## src/rtl/fetch_queue.sv

```systemverilog
// fetch_queue: DEPTH-entry circular buffer of {pc, instr} pairs between fetch
// and decode, valid/ready on both sides, synchronous flush on redirect.
// Optional macro FETCH_QUEUE_BYPASS_EN: an empty queue forwards the incoming
// entry combinationally to the dequeue side in the same cycle.
module fetch_queue #(
    parameter int DEPTH = 4,
    parameter int XLEN  = 64
) (
    input  logic                     clk,
    input  logic                     reset,
    input  logic                     flush_i,
    input  logic                     enq_valid_i,
    input  logic [XLEN-1:0]          enq_pc_i,
    input  logic [31:0]              enq_instr_i,
    output logic                     enq_ready_o,
    output logic                     deq_valid_o,
    output logic [XLEN-1:0]          deq_pc_o,
    output logic [31:0]              deq_instr_o,
    input  logic                     deq_ready_i,
    output logic [$clog2(DEPTH):0]   count_o
);

    localparam int PW = $clog2(DEPTH);
    localparam int CW = PW + 1;
    localparam logic [CW-1:0] FULL_COUNT = CW'(DEPTH);
    localparam logic [CW-1:0] CNT_ONE    = CW'(1);
    localparam logic [PW-1:0] PTR_ONE    = PW'(1);

    logic [XLEN-1:0] mem_pc    [DEPTH];
    logic [31:0]     mem_instr [DEPTH];

    logic [PW-1:0] rd_ptr;
    logic [PW-1:0] wr_ptr;
    logic [CW-1:0] count;

    logic empty;
    logic do_write;
    logic do_pop;

    assign empty       = (count == '0);
    assign enq_ready_o = (count != FULL_COUNT);
    assign count_o     = count;

`ifdef FETCH_QUEUE_BYPASS_EN
    logic bypass;
    logic bypass_take;

    // Empty queue forwards the fetch entry directly; a consumed forward is never stored.
    always_comb begin
        bypass      = empty & enq_valid_i & ~flush_i & ~reset;
        bypass_take = bypass & deq_ready_i;
        deq_valid_o = ~empty | bypass;
        deq_pc_o    = '0;
        deq_instr_o = '0;
        if (!empty) begin
            deq_pc_o    = mem_pc[rd_ptr];
            deq_instr_o = mem_instr[rd_ptr];
        end else if (bypass) begin
            deq_pc_o    = enq_pc_i;
            deq_instr_o = enq_instr_i;
        end
        do_write = enq_valid_i & enq_ready_o & ~bypass_take;
        do_pop   = deq_ready_i & ~empty;
    end
`else
    // Head entry falls through from storage; zeros while empty.
    always_comb begin
        deq_valid_o = ~empty;
        deq_pc_o    = '0;
        deq_instr_o = '0;
        if (!empty) begin
            deq_pc_o    = mem_pc[rd_ptr];
            deq_instr_o = mem_instr[rd_ptr];
        end
        do_write = enq_valid_i & enq_ready_o;
        do_pop   = deq_ready_i & ~empty;
    end
`endif

    // Storage write at the tail; contents are not cleared by reset or flush.
    always_ff @(posedge clk) begin
        if (do_write && !flush_i && !reset) begin
            mem_pc[wr_ptr]    <= enq_pc_i;
            mem_instr[wr_ptr] <= enq_instr_i;
        end
    end

    // Pointer and occupancy update; reset and flush discard everything.
    always_ff @(posedge clk) begin
        if (reset || flush_i) begin
            rd_ptr <= '0;
            wr_ptr <= '0;
            count  <= '0;
        end else begin
            if (do_write) begin
                wr_ptr <= wr_ptr + PTR_ONE;
            end
            if (do_pop) begin
                rd_ptr <= rd_ptr + PTR_ONE;
            end
            if (do_write && !do_pop) begin
                count <= count + CNT_ONE;
            end else if (!do_write && do_pop) begin
                count <= count - CNT_ONE;
            end
        end
    end

endmodule

```

## config.mk

```make
export PLATFORM = ihp-sg13g2
export DESIGN_NAME = fetch_queue
export DESIGN_NICKNAME = d
export VERILOG_FILES = /design/src/rtl/fetch_queue.sv
export SDC_FILE = /design/constraint.sdc
export NUM_CORES = 1
export LEC_CHECK = 0
export ABC_CLOCK_PERIOD_IN_PS = 1600
export BUFFER_PORTS_ARGS = -buffer_cell sg13g2_buf_2
export CORE_MARGIN = 18
export CORE_UTILIZATION = 50
export CTS_BUF_LIST = sg13g2_buf_8
export CTS_CLUSTER_DIAMETER = 60
export CTS_CLUSTER_SIZE = 7
export DETAILED_ROUTE_END_ITERATION = 8
export PLACE_DENSITY = 0.8
export SYNTH_ARGS = -nofsm -noshare
export SYNTH_HDL_FRONTEND = slang
export SYNTH_SLANG_ARGS = --single-unit
```

## constraint.sdc

```tcl
create_clock -name clk -period 1.6 [get_ports clk]
set_input_delay 0.08 -clock clk [delete_from_list [all_inputs] [get_ports clk]]
set_output_delay 0.08 -clock clk [all_outputs]
set_load 0.02 [all_outputs]
```

==> results of run 1 <==
## registers in the layout (all words and copies together), names as in the netlist, named ones only
name	flops
mem_instr	128
wr_ptr	2
count_o	3
mem_pc	256
rd_ptr	2
## power breakdown
part           internal (W)  switching [W]
clock network       0.00383        0.00259
logic               0.00130       0.000705
registers            0.0149       0.000422
total                0.0200        0.00372
## cells in the final DEF (no fill, tap or decap), drive strengths merged, types with 4 or more instances in the layout
cell type and count:
o21ai 6, xor2 4, inv 10, and2 99, mux4 96, nor2 9
mux2 386, tiehi 393, dfrbpq 393, buf 428, dlygate4sd3 99
## stage by stage
stage	setup slack (ps)	hold slack, ps	utilization, %
floorplan	349.6	206.0	-
global placement	210.5	295.9	57.65
detailed placement	176.1	296.2	57.65
CTS	4.648	76.12	63.31
global route	3.318	97.95	63.36
finish	141.8	111.2	63.36
## layer usage
metal	routed length, um	global-route usage (%)	up-vias
Metal1	-	-	5729
Metal2	31380	21.61	4780
Metal3	25170	14.19	89
Metal4	473	0.1105	2
Metal5	2	0	-
## cell families (layout without fill, tap and decap cells)
family	Yosys count	after routing	synth area share, %
AOI/OAI and AO/OA	8	8	0.2210
xor gates and xnor gates	4	4	0.1768
other	1	393	0.02210
and+or+nand+nor	127	127	3.553
muxes	482	482	32.47
DFF	393	393	58.63
buffers and inverters	83	537	4.929
## final cells by class
cell class,instances,area [um2]
Clock buffer,83,1958
Clock inverter,10,61.69
Fill cell,2879,23740
Multi-Input combinational cell,621,11960
Sequential cell,393,19260
Tie cell,393,2852
Timing Repair Buffer,444,4966
## what timing repair did
action,CTS,global route
setup buffers,1,0
endpoints found under the hold margin,387,0
endpoints found under the setup margin,34,64
hold buffers,99,0
gates cloned,0,0
pin swaps,1,0
resized for setup,3,11
## worst max path at each step
stage                     startpoint          endpoint  slack, ps  cells past startpoint
after global routing      count_o[1]      deq_pc_o[23]          3                      7
after CTS                       flop      deq_pc_o[50]          5                      5
after global placement    count_o[2]  mem_instr[2][31]        210                      6
final                           flop      deq_pc_o[46]        140                      5
after floorplan           count_o[0]     mem_pc[0][23]        350                      8
after detailed placement  count_o[2]  mem_instr[0][22]        180                      7
## worst max-delay path, cell delays in order, from the launching register on
cell	delay, ps
dfrbpq_2	210
buf_8	100
buf_2	220
mux4_1	320
and2_1	100
buf_2	100
==> metrics, run 1 <==
class of the tightest hold or removal check=input pin to flop; antenna violations before repair=0; final worst-path cycle share=91.14%; clock latency on the worst-skew pair=between 300 and 400 ps; placed cells=1,751; maximum ir drop on the vdd rail=0.01126 V; remaining design rule violation count=0; ANT nets after route=0; static leakage=approximately 1800 nW; startpoint of the worst hold path=enq_valid_i; result of the run=finished with violations; data arrival time of the critical path=1380 ps; final cell area excluding filler cells=41,050 um2; Worst-path clk slew=about 30 ps; cell area after placement=about 37,000 um2; final layout net count=2,030; Hold Crit Endpoint=wr_ptr[0]; Tap Cells=0; startpoint kind of the worst setup timing path=flop; remaining global-route overflow=0; average wire length per cell after detail routing=approximately 30 um; Root Driver=buf_8; ratio of cells with drive above 1 in the final layout=18.88%; fin crit period=1458 ps; Mapped Avg Cell Area=29.91 um2; Layout Cells excl Fill=1,944; GR Util All Layers=8.791%; Crit Reg-Reg Startpoint=count_o[2]; violated checks=fanout limit; total setup violations reported at the end of the flow=0; Clock Path Buffers=3; Reg2Reg Depth=7; number of DRC markers after the initial detailed-route iteration=425; Hold Path Cell Cnt=4; proportion of synthesized chip area in sequential cells=58.63%; flip-flop cell with the highest count after synthesis=dfrbpq_1; detailed placement HPWL=around 43,000 um; via count of the first global-routing pass=12,200; share of the synthesized area in the top cell type=58.63%; sort of element at the end of the critical path=primary output; core footprint=64,790 um2; final clock skew=6.560 ps; Final Routed Wirelength=57,030 um; most used standard cells in the synthesized netlist=dfrbpq_1 (393), mux2_1 (386), and2_1 (99); total power divided by cell area=around 580 nW/um2; count of cell types in the netlist=25; clock tree from TritonCTS=done; total number of vias=about 11,000; critical path peak fanout=8; Max-Cap Viols=0; CTS sink count=393; Std-Cell Rows=67; Area contributors post-synth=dfrbpq_1 (59%), mux2_1 (21%), mux4_1 (11%); Worst Setup Path Type=flop to primary output; Die Ht=292.3 um; most used standard cell by instance count after synthesis=dfrbpq_1; area leader, netlist=dfrbpq_1; number of I/O port buffers=201; global-route wire length before repair=88,380 um; width of the chip=292.3 um; area added between synthesis and finish=25.02%; maximum operating frequency=685.8 MHz; total inserted antenna cells=0; Worst R2R End=mem_instr[0][23]; CP required=approximately 1500 ps; CTS H-tree depth=4; setup repair after global routing missed its margin=no; Synth Cell Area=between 30,000 and 40,000 um2; final weighted congestion in routability-driven placement=0.5021; number of max-fanout violations in the final report=1; instance count of the mapped netlist=1,098; flop-to-flop setup slack=170 ps; number of buffers added by the clock tree synthesis step=76; Yosys warnings=1; TNS Setup=0 ps; Die ar.=85,420 um2; maximum number of pins on one net before global-route repair=17; max_slew headroom=88.59%; DR vias/cell=5.453; flop and latch count out of synthesis=393; number of top-level design ports=202; final-report max-slew violation count=0; starting density of the core=a little over 50%; number of detailed-routing iterations run before antenna repair=4; total power of the final layout=0.02371 W; total count of hold-check failures in the final report=0; slew at the pin closest to its max-slew limit=around 290 ps
Note: power is estimated with default switching activity, not from simulation.
==> run 2, diff against run 1 <==
--- a/config.mk
+++ b/config.mk
@@ -7,13 +7,15 @@
 export LEC_CHECK = 0
 export ABC_CLOCK_PERIOD_IN_PS = 1600
 export BUFFER_PORTS_ARGS = -buffer_cell sg13g2_buf_2
+export CELL_PAD_IN_SITES_DETAIL_PLACEMENT = 0
+export CELL_PAD_IN_SITES_GLOBAL_PLACEMENT = 1
 export CORE_MARGIN = 18
 export CORE_UTILIZATION = 50
 export CTS_BUF_LIST = sg13g2_buf_8
 export CTS_CLUSTER_DIAMETER = 60
 export CTS_CLUSTER_SIZE = 7
 export DETAILED_ROUTE_END_ITERATION = 8
-export PLACE_DENSITY = 0.8
+export PLACE_DENSITY = 0.89
 export SYNTH_ARGS = -nofsm -noshare
 export SYNTH_HDL_FRONTEND = slang
 export SYNTH_SLANG_ARGS = --single-unit
==> run 2 against run 1 <==
Against the previous run: critical endpoint is now deq_pc_o[17]; highest routed layer is now Metal4; clock skew is 4.3 ps higher; fmax fell by 3.1%; the flow still finishes with violations (fanout limit); cell count fell by 0.21%; utilization is essentially flat; total power fell by 0.22%; clock power decreased by 0.6%; global-route usage fell by 0.15 points; register-to-register slack better by 20 ps; worst setup slack worse by 47 ps.
==> metrics, run 2 (synthesized netlist as in run 1, its figures left out) <==
clock tree from TritonCTS=done; CP Capture Point=deq_pc_o[17]; CTS H-tree depth=4; Worst Setup Path Type=flop to primary output; maximum operating frequency=664.3 MHz; Die ar.=85,420 um2; data arrival time of the critical path=1430 ps; TNS Setup=0 ps; total number of vias=roughly 11,000; critical path depth in cells=6; Most flops, register=mem_pc; total inserted antenna cells=0; # fillers=2,893; total setup violations reported at the end of the flow=0; starting density of the core=around 50%; slew at the pin closest to its max-slew limit=roughly 300 ps; Die Ht=292.3 um; ANT nets after route=0; class of the tightest hold or removal check=input pin to flop; Clock Path Buffers=3; maximum number of pins on one net before global-route repair=17; CP max stage delay=230 ps; result of the run=finished with violations; number of I/O port buffers=201; Root Driver=buf_8; ratio of cells with drive above 1 in the final layout=18.92%; cell at the slowest stage of the critical path=mux4_1; crit path buf inv count=4; startpoint kind of the worst setup timing path=flop; fin crit period=1505 ps; max_slew headroom=88.15%; Register Area=19,250 um2; Worst R2R End=mem_pc[2][7]; maximum ir drop on the vdd rail=roughly 0.014 V; number of max-fanout violations in the final report=1; antenna violations before repair=0; final weighted congestion in routability-driven placement=between 0.5 and 0.6; final-report max-slew violation count=0; CTS sink count=slightly below 400; flop-to-flop setup slack=about 190 ps; sort of element at the end of the critical path=primary output; number of top-level design ports=202; Crit Reg-Reg Startpoint=count_o[2]; Worst-path clk slew=~30 ps; DR vias/cell=5.422; setup repair after global routing missed its margin=no; CP required=1520 ps; clock latency on the worst-skew pair=330 ps; total area of multi-input combinational cells=11,960 um2; width of the chip=292.3 um; max reg flops=approximately 260; average wire length per cell after detail routing=29.35 um; GR Util All Layers=8.644%; remaining design rule violation count=0; Std-Cell Rows=between 60 and 70; via count of the first global-routing pass=11,910; total count of hold-check failures in the final report=0; core footprint=64,790 um2; final worst-path cycle share=between 90% and 100%; final cell area excluding filler cells=41,030 um2; number of DRC markers after the initial detailed-route iteration=roughly 440; Final Routed Wirelength=56,940 um; static leakage=roughly 1800 nW; violated checks=fanout limit; final layout net count=around 2,000; most frequent cells in the layout=tiehi (393), dfrbpq_1 (392), mux2_1 (386); Tap Cells=0; cell area after placement=37,380 um2; global-route wire length before repair=around 87,000 um; Reg2Reg Depth=6; Max-Cap Viols=0; total power divided by cell area=576.5 nW/um2; area added between synthesis and finish=24.95%; most frequent standard cell in the layout excluding fill and tap cells=tiehi; final clock skew=10.89 ps; cells traversed along the worst timing path=buf_8 > buf_2 > buf_8 > mux4_1 > and2_1 > buf_2; number of detailed-routing iterations run before antenna repair=4; number of buffers added by the clock tree synthesis step=76; top cell family by delay on the critical path=buffers and inverters; critical path peak fanout=8; detailed placement HPWL=42,860 um; remaining global-route overflow=0
[run 2: changes by cell type in the layout (fill, tap and decap cells not counted)]
cell / delta
inv_4: +2
dfrbpq_1: +1
buf_1: -1
buf_2: -2
buf_4: +1
dfrbpq_2: -1
inv_1: -3
dlygate4sd3_1: -1
[run 2: area by class of cell]
cell class	count	share of cell area (%)
Clock buffer	81	4.657
Multi-Input combinational cell	621	29.15
Timing Repair Buffer	443	12.15
Tie cell	393	6.952
Sequential cell	393	46.93
Clock inverter	9	0.1636
[run 2: tightest hold or removal path, delay by kind of cell]
family | cells | cell delay, ps
simple gates | 1 | 40
compound gates | 2 | 170
buf+inv | 1 | 60
[run 2: worst min-delay path by stage]
stage	start	end	slack, ps	cells past startpoint
global route	deq_ready_i	count_o[0]	40	4
detailed placement	enq_instr_i[5]	mem_instr[1][5]	300	2
global placement	enq_pc_i[42]	mem_pc[2][42]	300	2
CTS	deq_ready_i	count_o[0]	30	4
floorplan	flush_i	count_o[2]	210	3
finish	deq_ready_i	count_o[0]	70	4
[run 2: metrics by stage]
| step | hold WS (ps) | total power, W | util, % | cells | setup slack [ps] |
|---|---|---|---|---|---|
| after floorplan | 206.0 | 0.01663 | - | 1490 | 349.6 |
| after global placement | 296.2 | 0.01714 | 57.69 | 1752 | 229.1 |
| after detailed placement | 300.7 | 0.01722 | 57.69 | 1752 | 183.5 |
| after CTS | 32.75 | 0.02373 | 63.24 | 1940 | 1.240 |
| after global routing | 43.21 | 0.02436 | 63.32 | 1940 | 1.428 |
| final | 65.17 | 0.02365 | 63.32 | 1940 | 94.74 |
[run 2: layer usage]
metal	GRT usage (%)	up-vias	wire length [um]
Metal5	0	-	0
Metal2	21.87	4755	32500
Metal3	13.52	37	24220
Metal4	0.02512	0	225
Metal1	-	5727	-
[run 2: timing repair]
action,in CTS,in global routing
setup endpoints to repair,17,42
setup buffers,0,0
pin swaps,0,0
gates resized for setup,3,14
hold buffers,98,0
gates cloned,0,0
hold endpoints to repair,384,0
[run 2: power by group]
group / switching, W / internal [W]
clock: 0.00263 / 0.00374
combinational: 0.000714 / 0.00130
sequential: 0.000411 / 0.0149
==> run 3, diff against run 2 <==
--- a/config.mk
+++ b/config.mk
@@ -9,6 +9,7 @@
 export BUFFER_PORTS_ARGS = -buffer_cell sg13g2_buf_2
 export CELL_PAD_IN_SITES_DETAIL_PLACEMENT = 0
 export CELL_PAD_IN_SITES_GLOBAL_PLACEMENT = 1
+export CORE_ASPECT_RATIO = 1.5
 export CORE_MARGIN = 18
 export CORE_UTILIZATION = 50
 export CTS_BUF_LIST = sg13g2_buf_8
==> run 3 against run 2 <==
Against the previous run: the flow still finishes with violations (fanout limit); register-to-register slack better by 20 ps; highest routed layer unchanged; clock-buffer cell count unchanged; global-route usage up 0.15 points; clock skew about the same; sequential power about the same; critical endpoint is now deq_pc_o[62]; clock power down 1%; utilization up 0.12 points; critical path type unchanged; sequential cell count unchanged; sequential share of layout area about the same.
==> metrics, run 3 (synthesized netlist as in run 1, its figures left out) <==
violated checks=fanout limit; flop-to-flop setup slack=210 ps; CTS sink count=393; cell area after placement=37,440 um2; starting density of the core=50.74%; post-placement setup slack=206.1 ps; GR Util All Layers=8.794%; core footprint=64,720 um2; # fillers=roughly 2,900; startpoint kind of the worst setup timing path=flop; Layout Cells excl Fill=~1,900; most frequent cells in the layout=dfrbpq_1 (393), tiehi (393), mux2_1 (386); clock latency on the worst-skew pair=340 ps; number of I/O port buffers=about 200; maximum ir drop on the vdd rail=0.007267 V; setup repair after global routing missed its margin=yes; Clock Path Buffers=3; Max-Cap Viols=0; top cell family by delay on the critical path=buffers and inverters; clock tree from TritonCTS=done; DR vias/cell=around 5.4; Die Ht=roughly 350 um; max reg flops=256; cell at the slowest stage of the critical path=mux4_1; global-route wire length before repair=between 80,000 and 90,000 um; critical path peak fanout=8; number of max-fanout violations in the final report=1; Worst-path clk slew=30 ps; CTS H-tree depth=4; Hold Worst Slack=28.11 ps; Std-Cell Rows=82; placed cells=1,747; fin crit period=1519 ps; Hold Path Cell Cnt=4; maximum operating frequency=658.2 MHz; ANT nets after route=0; data arrival time of the critical path=~1400 ps; number of buffers added by the clock tree synthesis step=74; number of top-level design ports=between 200 and 250; slew at the pin closest to its max-slew limit=275.1 ps; Most flops, register=mem_pc; cells traversed along the worst timing path=buf_2 > buf_4 > mux4_1 > and2_1 > buf_2; average wire length per cell after detail routing=about 30 um; CP required=1520 ps; Root Driver=buf_8; Top cell by count, worst path=buf_2; Die ar.=85,800 um2; class of the tightest hold or removal check=input pin to flop; total setup violations reported at the end of the flow=0; CP max stage delay=between 200 and 300 ps; maximum number of pins on one net before global-route repair=17; Tap Cells=0; total number of vias=approximately 10,000; remaining design rule violation count=0; crit path buf inv count=3; startpoint of the worst hold path=deq_ready_i; detailed placement HPWL=43,120 um; final cell area excluding filler cells=41,060 um2; width of the chip=around 250 um; sort of element at the end of the critical path=primary output; result of the run=finished with violations; final layout net count=~2,000; total power divided by cell area=573.5 nW/um2; via count of the first global-routing pass=12,000; area added between synthesis and finish=25.04%; worst-case setup margin in the final layout=~81 ps; ratio of cells with drive above 1 in the final layout=18.96%; final weighted congestion in routability-driven placement=0.5143; final clock skew=10.46 ps; Final Routed Wirelength=57,010 um; static leakage=approximately 1800 nW; number of detailed-routing iterations run before antenna repair=4; max_slew headroom=between 80% and 90%; total inserted antenna cells=0; final-report max-slew violation count=0; Crit Reg-Reg Startpoint=count_o[0]; total count of hold-check failures in the final report=0; Worst R2R End=mem_pc[0][34]; antenna violations before repair=0; Worst Setup Path Type=flop to primary output; number of DRC markers after the initial detailed-route iteration=353; final worst-path cycle share=94.96%; Hold Crit Endpoint=rd_ptr[1]; Reg2Reg Depth=6; remaining global-route overflow=0
-- run 3: cell count changes in the layout (fill, tap and decap cells not counted), sizes merged --
cell and change:
inv -7, buf -3
-- run 3: layout make-up --
| class | count | area (um2) | share of cell area [%] |
|---|---|---|---|
| Sequential cell | 393 | 19250 | 46.89 |
| Clock buffer | 81 | 1911 | 4.653 |
| Timing Repair Buffer | 440 | 5064 | 12.33 |
| Multi-Input combinational cell | 621 | 11960 | 29.13 |
| Tie cell | 393 | 2852 | 6.947 |
| Clock inverter | 2 | 18.14 | 0.04419 |
-- run 3: worst register-to-register path, stage delays in order, from the launching register on --
cell and delay [ps]:
dfrbpq_1 180, nand2b_2 100, o21ai_1 120, nor4_2 230, buf_4 210, buf_1 220
mux2_1 210
-- run 3: where the power goes --
part / internal [W] / switching [W]
logic: 0.00131 / 0.000683
clock network: 0.00372 / 0.00257
registers: 0.0149 / 0.000409
-- run 3: how the worst max path moves through the flow --
stage	endpoint	slack, ps	cells past startpoint
finish	deq_pc_o[62]	80	5
global route	deq_pc_o[62]	-30	5
CTS	deq_pc_o[29]	5	5
detailed placement	mem_pc[0][21]	210	6
global placement	mem_pc[2][12]	200	8
floorplan	mem_pc[0][23]	350	8
-- run 3: stage by stage --
stage	utilization, %	total power (W)	setup TNS [ps]
after floorplan	-	0.01663	0
after global placement	57.85	0.01713	0
after detailed placement	57.85	0.01721	0
after CTS	63.32	0.02363	0
after global routing	63.44	0.02424	-85.22
final	63.44	0.02355	0
-- run 3: repair_timing --
item,4_1_cts,5_1_grt
pin swaps,1,1
endpoints found under the hold margin,385,0
resized for setup,4,13
hold buffers,98,0
setup buffers,0,2
setup endpoints to repair,48,63
-- run 3: metal layers --
| layer | vias up | global-route usage (%) | wire [um] |
|---|---|---|---|
| Metal3 | 47 | 13.49 | 24430 |
| Metal2 | 4710 | 22.72 | 32150 |
| Metal5 | - | 0 | 0 |
| Metal4 | 0 | 0 | 440 |
| Metal1 | 5730 | - | - |
